$ cat src/rtl/decode_stage.sv
// ----------------------------------------------------------------------------
// decode_stage
//
// Pipeline decode stage that sits directly in front of an 8 x 16-bit register
// file (r0 reads as zero, one-cycle synchronous read). The fetched instruction
// is split into fields. The register-file read addresses are driven
// combinationally, so read data comes back in the same cycle that the
// registered decode outputs become visible.
//
// A small writeback bypass corrects reads that collide with a same-cycle
// write. A load-use interlock inserts a single bubble. Downstream stall and
// flush are honoured.
//
// Ports
//   clk, rst              clock (rising edge), asynchronous active-high reset
//   in_valid/in_instr/in_pc   instruction presented by fetch
//   flush                 squash the instruction held in decode
//   ex_stall              downstream cannot accept; hold everything
//   stall_out             fetch must hold its instruction
//   raddr0/raddr1         register file read addresses (combinational)
//   rdata0/rdata1         register file read data (one cycle after address)
//   wb_wen/wb_waddr/wb_wdata  writeback port, shared with the register file
//   out_*                 decoded instruction; meaningful only when out_valid=1
// ----------------------------------------------------------------------------
module decode_stage #(
  parameter logic [15:0] NOP_INSTR = 16'h0000
) (
  input  logic        clk,
  input  logic        rst,
  input  logic        in_valid,
  input  logic [15:0] in_instr,
  input  logic [15:0] in_pc,
  input  logic        flush,
  input  logic        ex_stall,
  output logic        stall_out,
  output logic [2:0]  raddr0,
  output logic [2:0]  raddr1,
  input  logic [15:0] rdata0,
  input  logic [15:0] rdata1,
  input  logic        wb_wen,
  input  logic [2:0]  wb_waddr,
  input  logic [15:0] wb_wdata,
  output logic        out_valid,
  output logic [2:0]  out_opcode,
  output logic [2:0]  out_dest,
  output logic [15:0] out_op0,
  output logic [15:0] out_op1,
  output logic [15:0] out_imm,
  output logic [15:0] out_pc
);

  localparam logic [2:0] OP_ADD  = 3'b000;
  localparam logic [2:0] OP_ADDI = 3'b001;
  localparam logic [2:0] OP_NAND = 3'b010;
  localparam logic [2:0] OP_LUI  = 3'b011;
  localparam logic [2:0] OP_SW   = 3'b100;
  localparam logic [2:0] OP_LW   = 3'b101;
  localparam logic [2:0] OP_BEQ  = 3'b110;
  localparam logic [2:0] OP_JALR = 3'b111;

  // Source register pair {r0, r1}; an unused source reads register 0.
  function automatic logic [5:0] decode_srcs(input logic [15:0] instr);
    logic [2:0] ra;
    logic [2:0] rb;
    logic [2:0] rc;
    ra = instr[12:10];
    rb = instr[9:7];
    rc = instr[2:0];
    case (instr[15:13])
      OP_ADD, OP_NAND:          decode_srcs = {rb, rc};
      OP_ADDI, OP_LW, OP_JALR:  decode_srcs = {rb, 3'd0};
      OP_SW:                    decode_srcs = {rb, ra};
      OP_BEQ:                   decode_srcs = {ra, rb};
      default:                  decode_srcs = 6'd0;   // lui reads nothing
    endcase
  endfunction

  // Destination register; 0 for instructions that write nothing.
  function automatic logic [2:0] decode_dest(input logic [15:0] instr);
    case (instr[15:13])
      OP_SW, OP_BEQ: decode_dest = 3'd0;
      default:       decode_dest = instr[12:10];
    endcase
  endfunction

  function automatic logic [15:0] decode_imm(input logic [15:0] instr);
    case (instr[15:13])
      OP_ADDI, OP_SW, OP_LW, OP_BEQ: decode_imm = {{9{instr[6]}}, instr[6:0]};
      OP_LUI:                        decode_imm = {instr[9:0], 6'b0};
      default:                       decode_imm = 16'd0;
    endcase
  endfunction

  // Instruction currently occupying decode (the one the out_* describe).
  logic [15:0] instr_reg;

  logic        out_valid_reg;
  logic [2:0]  out_opcode_reg;
  logic [2:0]  out_dest_reg;
  logic [15:0] out_imm_reg;
  logic [15:0] out_pc_reg;

  // Operands are forced to zero from reset until the first clock edge after
  // it, because rdata is not under this block's reset.
  logic        ops_live_reg;

  logic        sel;
  logic [15:0] src_instr;
  logic [5:0]  src_regs;
  logic [5:0]  in_regs;
  logic        load_use;

  // Hazard check uses the incoming instruction's own sources, never src,
  // so stall_out has no combinational path back into itself.
  assign in_regs  = decode_srcs(in_instr);

  assign load_use = out_valid_reg && (out_opcode_reg == OP_LW) &&
                    (out_dest_reg != 3'd0) && in_valid &&
                    ((in_regs[5:3] == out_dest_reg) ||
                     (in_regs[2:0] == out_dest_reg));

  assign stall_out = ex_stall | load_use;

  // While stalled, re-read the held instruction's sources every cycle so the
  // operands track writes that land during the stall.
  assign sel       = !stall_out;
  assign src_instr = sel ? in_instr : instr_reg;
  assign src_regs  = decode_srcs(src_instr);

  assign raddr0 = src_regs[5:3];
  assign raddr1 = src_regs[2:0];

  always_ff @(posedge clk or posedge rst) begin
    if (rst) begin
      out_valid_reg  <= 1'b0;
      out_opcode_reg <= 3'd0;
      out_dest_reg   <= 3'd0;
      out_imm_reg    <= 16'd0;
      out_pc_reg     <= 16'd0;
      instr_reg      <= NOP_INSTR;
    end else if (flush) begin
      out_valid_reg  <= 1'b0;
      instr_reg      <= NOP_INSTR;
    end else if (ex_stall) begin
      // hold everything
    end else if (load_use) begin
      // one bubble; the lw stays recorded but no longer valid, which
      // clears the hazard on the next cycle
      out_valid_reg  <= 1'b0;
    end else begin
      out_valid_reg  <= in_valid;
      out_opcode_reg <= src_instr[15:13];
      out_dest_reg   <= decode_dest(src_instr);
      out_imm_reg    <= decode_imm(src_instr);
      out_pc_reg     <= in_pc;
      instr_reg      <= in_instr;
    end
  end

  always_ff @(posedge clk or posedge rst) begin
    if (rst) begin
      ops_live_reg <= 1'b0;
    end else begin
      ops_live_reg <= 1'b1;
    end
  end

  // Writeback bypass, one per read port. The register file returns the
  // pre-write value when a read and a write to the same address share an
  // edge, so that write is captured here and substituted for rdata.
  logic [2:0]  raddr [2];
  logic [15:0] rdata [2];
  logic [15:0] op    [2];

  assign raddr[0] = raddr0;
  assign raddr[1] = raddr1;
  assign rdata[0] = rdata0;
  assign rdata[1] = rdata1;

  genvar gi;
  generate
    for (gi = 0; gi < 2; gi++) begin : g_byp
      logic        hit_reg;
      logic [15:0] data_reg;

      always_ff @(posedge clk or posedge rst) begin
        if (rst) begin
          hit_reg  <= 1'b0;
          data_reg <= 16'd0;
        end else if (flush) begin
          hit_reg  <= 1'b0;
        end else begin
          hit_reg  <= wb_wen && (wb_waddr == raddr[gi]) && (raddr[gi] != 3'd0);
          data_reg <= wb_wdata;
        end
      end

      assign op[gi] = !ops_live_reg ? 16'd0 :
                      hit_reg       ? data_reg : rdata[gi];
    end
  endgenerate

  assign out_valid  = out_valid_reg;
  assign out_opcode = out_opcode_reg;
  assign out_dest   = out_dest_reg;
  assign out_imm    = out_imm_reg;
  assign out_pc     = out_pc_reg;
  assign out_op0    = op[0];
  assign out_op1    = op[1];

endmodule

$ cat config.mk
export PLATFORM = asap7
export DESIGN_NAME = decode_stage
export DESIGN_NICKNAME = d
export VERILOG_FILES = /design/src/rtl/decode_stage.sv
export SDC_FILE = /design/constraint.sdc
export NUM_CORES = 1
export LEC_CHECK = 0
export ABC_AREA = 1
export BUFFER_PORTS_ARGS = -buffer_cell BUFx2_ASAP7_75t_R
export CAP_MARGIN = 20
export CORE_UTILIZATION = 35
export CORNER = TC
export CTS_BUF_LIST = BUFx4_ASAP7_75t_R
export CTS_CLUSTER_DIAMETER = 40
export CTS_CLUSTER_SIZE = 12
export DETAILED_ROUTE_END_ITERATION = 8
export PLACE_DENSITY = 0.6
export SYNTH_ARGS = -nofsm -noshare
export SYNTH_HDL_FRONTEND = slang
export SYNTH_SLANG_ARGS = --single-unit
export TNS_END_PERCENT = 50
$ cat constraint.sdc
# times in ps, capacitances in fF
create_clock -name clk -period 658 [get_ports clk]
set_input_delay 65.8 -clock clk [delete_from_list [all_inputs] [get_ports clk]]
set_output_delay 65.8 -clock clk [all_outputs]
set_load 1 [all_outputs]
==> metrics.csv, run 1 <==
metric,value,unit
rr_endpoint,out_dest[0],
coreArea,206.3,sq um
wire_per_inst,1.906,um
hp-class,input port to flip-flop,
initial_core_util,0.3565,
routabilityCongestion,0.5695,
firstDrtPassIters,3,
start_kind,flip-flop,
min_from,wb_wdata[2],
portBuffers,166,
detail-route-antenna-nets,0,
worstRegToRegCells,10,
critPathSlowestCell,DFFASRHQNx1,
die_w,16.50,um
cp_num_buf_inv,4,
worst_pin_slew,234.7,ps
path_depth,15,
syn_area,73.56,sq um
fin_skew,3.733,ps
fp.dieArea,272.1,sq um
min_to,g_byp[1].data_reg[2],
globalRouteOverflowTotal,0,
r2r_start,out_dest[0],
pwr-share-seq,0.395,
cts.sinks,74,
p_sw_frac,0.3778,
fin_crit_sh,0.8571,
hold_viol,0,
cpPeakStageDelay,80,ps
p_int,0.2023,mW
grt_max_degree,75,
syn2layout_area_growth,24.06,%
rsz0062_at_grt,no,
nets,877,
synth_area_leader_cell,DFFASRHQNx1,
syn_inst,562,
grt_pass1_vias,5415,
cts_resized,0,
track_usage,0.07732,
dr.first_iter.drc_count,85,
cts_root_buffer,BUFx4,
post-cts-setup-buffer-count,0,
dp_hpwl,1.402,mm
fp.dieH,16.50,um
cp.arrival,498,ps
path_max_fanout,8,
ys_seq_elements,74,
p_leak,58.99,nW
final_cell_mix,"BUFx2, INVx1, TIEHIx1, DFFASRHQNx1, OA21x2",
pwr-share-clk,0.236,
wl,1.712,mm
cts.reportedPaths.clkPinSlew,23,ps
cp.required,592,ps
worstSetupPathType,flip-flop to primary output,
routed-via-count,5515,
maxCapViolCount,0,
ir_drop,0.8834,mV
synth_top_area_frac,0.3814,
end_kind,primary output,
drc,0,
async_flop_share,1.000,
row_count,53,
yosysUniqueCellTypes,29,
crit_family,simple AND/OR/NAND/NOR gates,
power.density,3564,mW/mm^2
finalSetupTns,0,ps
total_power,0.3253,mW
p_sw,0.1229,mW
ys_warn_count,1,
ctsHtreeMaxLevel,3,
via_per_inst,6.141,
period_needed,564.0,ps
cts_buffers,9,
synthFlopType,DFFASRHQNx1,
reg2reg_slack,161,ps
relSlewSlack,0.2667,
cts_hold_buf,0,
slew_violations,0,
cts.path.max_buffers,2,
outcome,"finished, final reports clean",
cts_tree,built,
drive_gt1_frac,0.3838,
clk-insertion-delay-late,63,ps
synth.area.top_cells,"DFFASRHQNx1, OA21x2, NOR2x1",
grt_first_pass_wirelength,2.685,mm
io-pin-count,167,
p_comb_frac,0.369,
path_cells,INVx1 > NAND3x1 > NAND2x2 > NOR2x1 > NAND2x1 > AOI21x1 > OAI21x1 > OAI21x1 > NAND2x2 > NOR2x1 > NAND2x1 > INVx1 > NOR2x1 > INVx1 > BUFx2,
syn-mean-instance-area,0.1309,sq um
fmax,1.773,GHz
worstHoldPathCells,2,
layout_commonest_cell,BUFx2,
finalSetupViolCount,0,
ys_seq_area_frac,0.3814,
n_antenna_cell,0,
Yosys cell counts (2+ instances only):
cell / instances
INVx1: 94
OA21x2: 69
XOR2x2: 4
BUFx6f: 5
NOR2x1: 67
AOI21x1: 18
OAI21x1: 33
AOI22x1: 9
AO21x1: 45
AND2x2: 18
NOR3x1: 13
NAND2x1: 33
NAND3x1: 13
NAND2x2: 8
DFFASRHQNx1: 74
INVx2: 6
BUFx2: 23
NOR2x2: 9
AO22x1: 10
AND4x1: 2
logic make-up (layout without fill, tap and decap cells):
family | Yosys count | count (layout) | share of synthesized area
AO/OA/AOI/OAI | 184 | 184 | 0.2658
XOR/XNOR | 5 | 5 | 0.01110
buffers and inverters | 131 | 287 | 0.09693
flip-flops | 74 | 74 | 0.3814
other | 1 | 75 | 0.0005946
AND/OR/NAND/NOR | 167 | 167 | 0.2442
through the flow:
stage	setup slack (ps)	hold slack [ps]	util	cell area [sq um]	cells
2_1_floorplan	179.3	56.47	-	76.79	636
3_3_place_gp	105.2	59.00	0.4355	89.86	883
3_5_place_dp	101.8	59.64	0.4355	89.86	883
4_1_cts	90.70	16.39	0.4423	91.26	898
5_1_grt	67.35	14.30	0.4423	91.26	898
6_report	94.00	19.91	0.4423	91.26	898
worst max path at each step:
stage                      endpoint          from  slack, ps
after global routing      raddr0[2]   out_dest[0]         67
after detailed placement  raddr1[1]  in_instr[13]        102
after global placement    raddr1[1]  in_instr[13]        105
after CTS                 raddr1[1]   out_dest[0]         91
final                     raddr1[1]   out_dest[0]         94
after floorplan           raddr1[1]  in_instr[13]        179
worst register-to-register path, stage by stage, from the launching register on:
cell	delay, ps
DFFASRHQNx1	78
INVx1	38
NAND3x1	33
NAND2x2	15
NOR3x1	18
OAI21x1	18
NAND2x2	38
NOR2x1	65
INVx1	105
NOR2x1	48
AO22x1	38
cell type report:
class	instances	area, sq um
flip-flops and latches	74	28.05
well taps	106	3.091
clock inverters	5	0.3791
repair buffers	170	12.45
clock buffers	10	1.021
fillers	1113	115.1
tie cells	75	3.281
multi-input cells	356	38.33
inverters	102	4.651
power groups by stage:
stage | Sequential [mW] | Combinational (mW) | Clock [mW]
after detailed placement | 0.131 | 0.121 | 0
after global routing | 0.130 | 0.127 | 0.0837
after CTS | 0.129 | 0.121 | 0.0798
after global placement | 0.131 | 0.120 | 0
final | 0.129 | 0.120 | 0.0769
after floorplan | 0.129 | 0.0877 | 0
layer usage:
| metal | GRT usage | up-vias | routed length [um] |
|---|---|---|---|
| M1 | - | 2169 | - |
| M2 | 0.1733 | 2969 | 622 |
| M3 | 0.1565 | 301 | 808 |
| M4 | 0.02697 | 76 | 205 |
| M5 | 0.02127 | 0 | 76 |
| M6 | 0 | 0 | 0 |
| M7 | 0 | - | 0 |
No activity file was read; power rests on OpenSTA's default activity.
==> run 2: changes to the inputs <==
- GPL_TIMING_DRIVEN: not set -> 0
- PLACE_DENSITY: 0.6 -> not set
==> metrics.csv, run 2 (synthesis gave the netlist of run 1 again) <==
metric,value,unit
track_usage,0.07555,
coreArea,206.3,sq um
r2r_start,out_dest[0],
drt-m2-wl,677,um
globalRouteOverflowTotal,0,
ir_drop,0.8834,mV
post-cts-setup-buffer-count,0,
worst_pin_slew,107.9,ps
critPathSlowestCell,DFFASRHQNx1,
cts.path.max_buffers,2,
relSlewSlack,0.6628,
grt_first_pass_wirelength,2.594,mm
min_to,g_byp[1].data_reg[1],
n_antenna_cell,0,
cts.reportedPaths.clkPinSlew,25,ps
slew_violations,0,
top_layer,M5,
instances_no_fill,921,
reg2reg_slack,186,ps
drive_gt1_frac,0.4012,
routed-via-count,5551,
period_needed,563.3,ps
m3_length,766,um
cts_hold_buf,0,
layout_commonest_cell,BUFx2,
cts_tree,built,
cp.required,592,ps
dp.cells,906,
power.density,3526,mW/mm^2
dp_hpwl,1.406,mm
die_w,16.50,um
path_max_fanout,8,
p_leak,62.82,nW
cp.arrival,498,ps
worstHoldPathCells,2,
row_count,53,
wire_per_inst,1.855,um
outcome,"finished, final reports clean",
initial_core_util,0.3565,
cts_resized,0,
fin_crit_sh,0.8561,
cp_num_buf_inv,4,
firstDrtPassIters,3,
grt_max_degree,31,
syn2layout_area_growth,27.51,%
multiInputGateArea,38.33,sq um
final_cell_mix,"BUFx2, INVx1, TIEHIx1, DFFASRHQNx1, OA21x2",
clk-insertion-delay-late,65,ps
hp-class,input port to flip-flop,
min_from,wb_wdata[1],
maxCapViolCount,0,
dr.first_iter.drc_count,113,
worstSetupPathType,flip-flop to primary output,
fillers,1204,
via_per_inst,6.027,
cts_buffers,9,
worstRegToRegCells,14,
portBuffers,162,
wl,1.708,mm
hold_viol,0,
ff_latch_area,28.05,sq um
fp.dieH,16.50,um
detail-route-antenna-nets,0,
end_kind,primary output,
cts.sinks,74,
routed-wl-m4,186,um
rr_endpoint,out_imm[13],
start_kind,flip-flop,
finalSetupTns,0,ps
io-pin-count,167,
ctsHtreeMaxLevel,3,
drc,0,
fp.dieArea,272.1,sq um
routabilityCongestion,0.5733,
cpPeakStageDelay,80,ps
rsz0062_at_grt,no,
finalSetupViolCount,0,
fin_skew,4.418,ps
path_cells,INVx1 > NAND3x1 > NAND2x2 > NOR2x1 > NAND2x1 > AOI21x1 > OAI21x1 > OAI21x1 > NAND2x2 > NOR2x1 > NAND2x1 > INVx1 > NOR2x1 > INVx1 > BUFx2,
cts_root_buffer,BUFx4,
grt_pass1_vias,5290,
nets,900,
crit_family,simple AND/OR/NAND/NOR gates,
fmax,1.775,GHz
run 2: changes by cell type in the layout (fill, tap and decap cells not counted), moves of 2 or more:
cell,delta
INVx5,+2
INVx3,-2
BUFx2,+19
BUFx6f,+5
BUFx16f,+2
BUFx3,-3
run 2: area by class of cell:
class / instances / area share
Multi-Input combinational cell: 356 / 0.4087
Clock inverter: 6 / 0.005596
Tie cell: 75 / 0.03498
Sequential cell: 74 / 0.2991
Clock buffer: 9 / 0.009793
Inverter: 102 / 0.04959
Buffer: 29 / 0.02658
Tap cell: 106 / 0.03296
Timing Repair Buffer: 164 / 0.1328
run 2: worst register-to-register path, stage by stage (launching register included):
cell	delay [ps]
DFFASRHQNx1	78
INVx1	38
NAND3x1	33
NAND2x2	15
NOR2x1	14
NAND2x1	12
AOI21x1	45
OAI21x1	27
NAND2x2	41
NOR2x1	41
NOR2x2	28
INVx2	13
OA21x2	26
BUFx6f	22
AOI22x1	19
run 2: per-stage QoR:
| stage | hold slack [ps] | power, mW | utilization | worst slack [ps] | cell area [sq um] |
|---|---|---|---|---|---|
| 3_5_place_dp | 59.01 | 0.2550 | 0.4476 | 118.3 | 92.35 |
| 4_1_cts | 14.46 | 0.3337 | 0.4546 | 92.66 | 93.79 |
| 3_3_place_gp | 58.56 | 0.2537 | 0.4444 | 118.5 | 91.69 |
| 6_report | 16.62 | 0.3307 | 0.4546 | 94.65 | 93.79 |
| 5_1_grt | 11.60 | 0.3443 | 0.4546 | 71.47 | 93.79 |
| 2_1_floorplan | 56.47 | 0.2171 | - | 179.3 | 76.79 |
run 2: worst max-delay path by stage:
| stage | slack, ps | endpoint | from | depth (start not counted) |
|---|---|---|---|---|
| finish | 95 | raddr1[1] | out_dest[0] | 15 |
| global route | 71 | raddr1[1] | out_dest[0] | 15 |
| CTS | 93 | raddr1[1] | out_dest[0] | 15 |
| detailed placement | 118 | raddr1[1] | in_instr[14] | 18 |
| global placement | 119 | raddr1[1] | in_instr[14] | 18 |
| floorplan | 179 | raddr1[1] | in_instr[13] | 18 |
run 2: power by group:
group	leakage [nW]	switching (mW)	internal (mW)	total (mW)
Combinational	48.8	0.0664	0.0570	0.124
Sequential	12.4	0.0100	0.117	0.127
Clock	1.69	0.0506	0.0292	0.0798
run 2: metal layers:
layer / up-vias / GRT usage
M6: 0 / 0
M7: - / 0
M2: 2970 / 0.1769
M1: 2215 / -
M4: 84 / 0.02550
M5: 0 / 0.02173
M3: 282 / 0.1467
==> run 3: changes to the inputs <==
- CORE_UTILIZATION: 35 -> 55
- PLACE_DENSITY: not set -> 0.84
- clock period: 658 -> 575 ps (I/O delays scaled with it)
==> metrics.csv, run 3 (synthesis gave the netlist of run 1 again) <==
metric,value,unit
row_count,42,
dp_hpwl,1.369,mm
via_per_inst,6.444,
layout_commonest_cell,BUFx2,
detail-route-antenna-nets,0,
fin_skew,4.038,ps
fin_crit_sh,0.9652,
routed-via-count,5832,
outcome,"finished, final reports clean",
fillers,697,
portBuffers,162,
final_cell_mix,"BUFx2, INVx1, TIEHIx1, DFFASRHQNx1, OA21x2",
total_power,0.3822,mW
ctsHtreeMaxLevel,3,
r2r_start,out_dest[0],
die_w,13.56,um
fmax,1.802,GHz
cts_buffers,9,
cts_tree,built,
worstRegToRegCells,14,
relSlewSlack,0.6897,
coreArea,130.4,sq um
initial_core_util,0.5639,
io-pin-count,167,
firstDrtPassIters,3,
dr.first_iter.drc_count,63,
multiInputGateArea,38.33,sq um
cts_root_buffer,BUFx4,
path_max_fanout,8,
clk-insertion-delay-late,63,ps
cp.arrival,497,ps
fp.dieH,13.56,um
worstSetupPathType,flip-flop to primary output,
ir_drop,1.654,mV
wire_per_inst,1.808,um
finalSetupViolCount,0,
track_usage,0.1103,
nets,905,
finalSetupTns,0,ps
grt_max_degree,32,
n_antenna_cell,0,
rr_endpoint,out_imm[7],
fp.dieArea,184.0,sq um
hp-class,input port to async pin,
grt_first_pass_wirelength,2.632,mm
cp.required,518,ps
drc,0,
maxCapViolCount,0,
grt_pass1_vias,5619,
worst_pin_slew,99.29,ps
ff_latch_area,28.05,sq um
end_kind,primary output,
routabilityCongestion,0.5618,
wl,1.636,mm
power.density,4077,mW/mm^2
globalRouteOverflowTotal,0,
period_needed,555.0,ps
cts.reportedPaths.clkPinSlew,25,ps
cts.path.max_buffers,2,
p_leak,63.53,nW
drive_gt1_frac,0.4056,
slew_violations,0,
start_kind,flip-flop,
syn2layout_area_growth,27.43,%
reg2reg_slack,101,ps
cts.sinks,74,
hold_viol,0,
rsz0062_at_grt,no,
==> run 3: cell count changes in the layout (fill, tap and decap cells not counted), sizes merged <==
cell,delta
BUF,+6
==> run 3: critical path, cell delays in order, from the launching register on <==
cell	delay, ps
DFFASRHQNx1	80
INVx1	37
NAND3x1	33
NAND2x2	15
NOR2x1	14
NAND2x1	12
AOI21x1	46
OAI21x1	25
NAND2x2	41
NOR2x1	40
NAND2x1	25
OAI21x1	15
NOR2x1	17
INVx1	10
BUFx2	20
==> run 3: final cells by class <==
class | instances | area share
repair buffers | 169 | 0.1381
clock inverters | 6 | 0.005444
clock buffers | 10 | 0.01089
plain buffers | 29 | 0.02660
multi-input cells | 356 | 0.4089
tie cells | 75 | 0.03500
inverters | 102 | 0.04962
well taps | 84 | 0.02613
flip-flops and latches | 74 | 0.2993
==> run 3: how the worst max path moves through the flow <==
stage	depth (start not counted)	slack [ps]	start	end
after floorplan	18	113	in_instr[13]	raddr1[1]
after global placement	18	56	in_instr[14]	raddr1[1]
after detailed placement	18	49	in_instr[14]	raddr1[1]
after CTS	15	16	out_dest[0]	raddr1[1]
after global routing	14	0.6	out_dest[0]	raddr1[1]
final	14	20	out_dest[0]	raddr1[1]
==> run 3: stage by stage <==
step | instances | setup slack (ps) | hold WS [ps] | instance area [sq um] | utilization
global placement | 882 | 55.88 | 58.51 | 91.05 | 0.6981
detailed placement | 884 | 49.38 | 58.71 | 91.71 | 0.7031
CTS | 900 | 15.77 | 5.735 | 93.24 | 0.7148
finish | 905 | 20.01 | 6.546 | 93.73 | 0.7186
floorplan | 636 | 112.9 | 56.47 | 76.79 | -
global route | 905 | 0.6379 | 6.119 | 93.73 | 0.7186
==> run 3: power breakdown <==
group	switching [mW]	leakage [nW]	internal [mW]	total (mW)
sequential	0.0120	12.4	0.134	0.146
combinational	0.0768	49.4	0.0665	0.143
clock	0.0561	1.78	0.0362	0.0923
==> run 3: routing by layer <==
layer	global-route usage	vias to the layer above	routed length, um
M6	0	0	0
M5	0.04157	0	91
M4	0.02769	111	184
M2	0.2320	3082	528
M1	-	2225	-
M3	0.2369	414	831
M7	0	-	0
==> run 3: what timing repair did <==
item,in CTS,in global routing
hold endpoints to repair,0,0
gates resized for setup,0,0
hold buffers,0,0
setup endpoints to repair,0,1
setup buffers,0,5
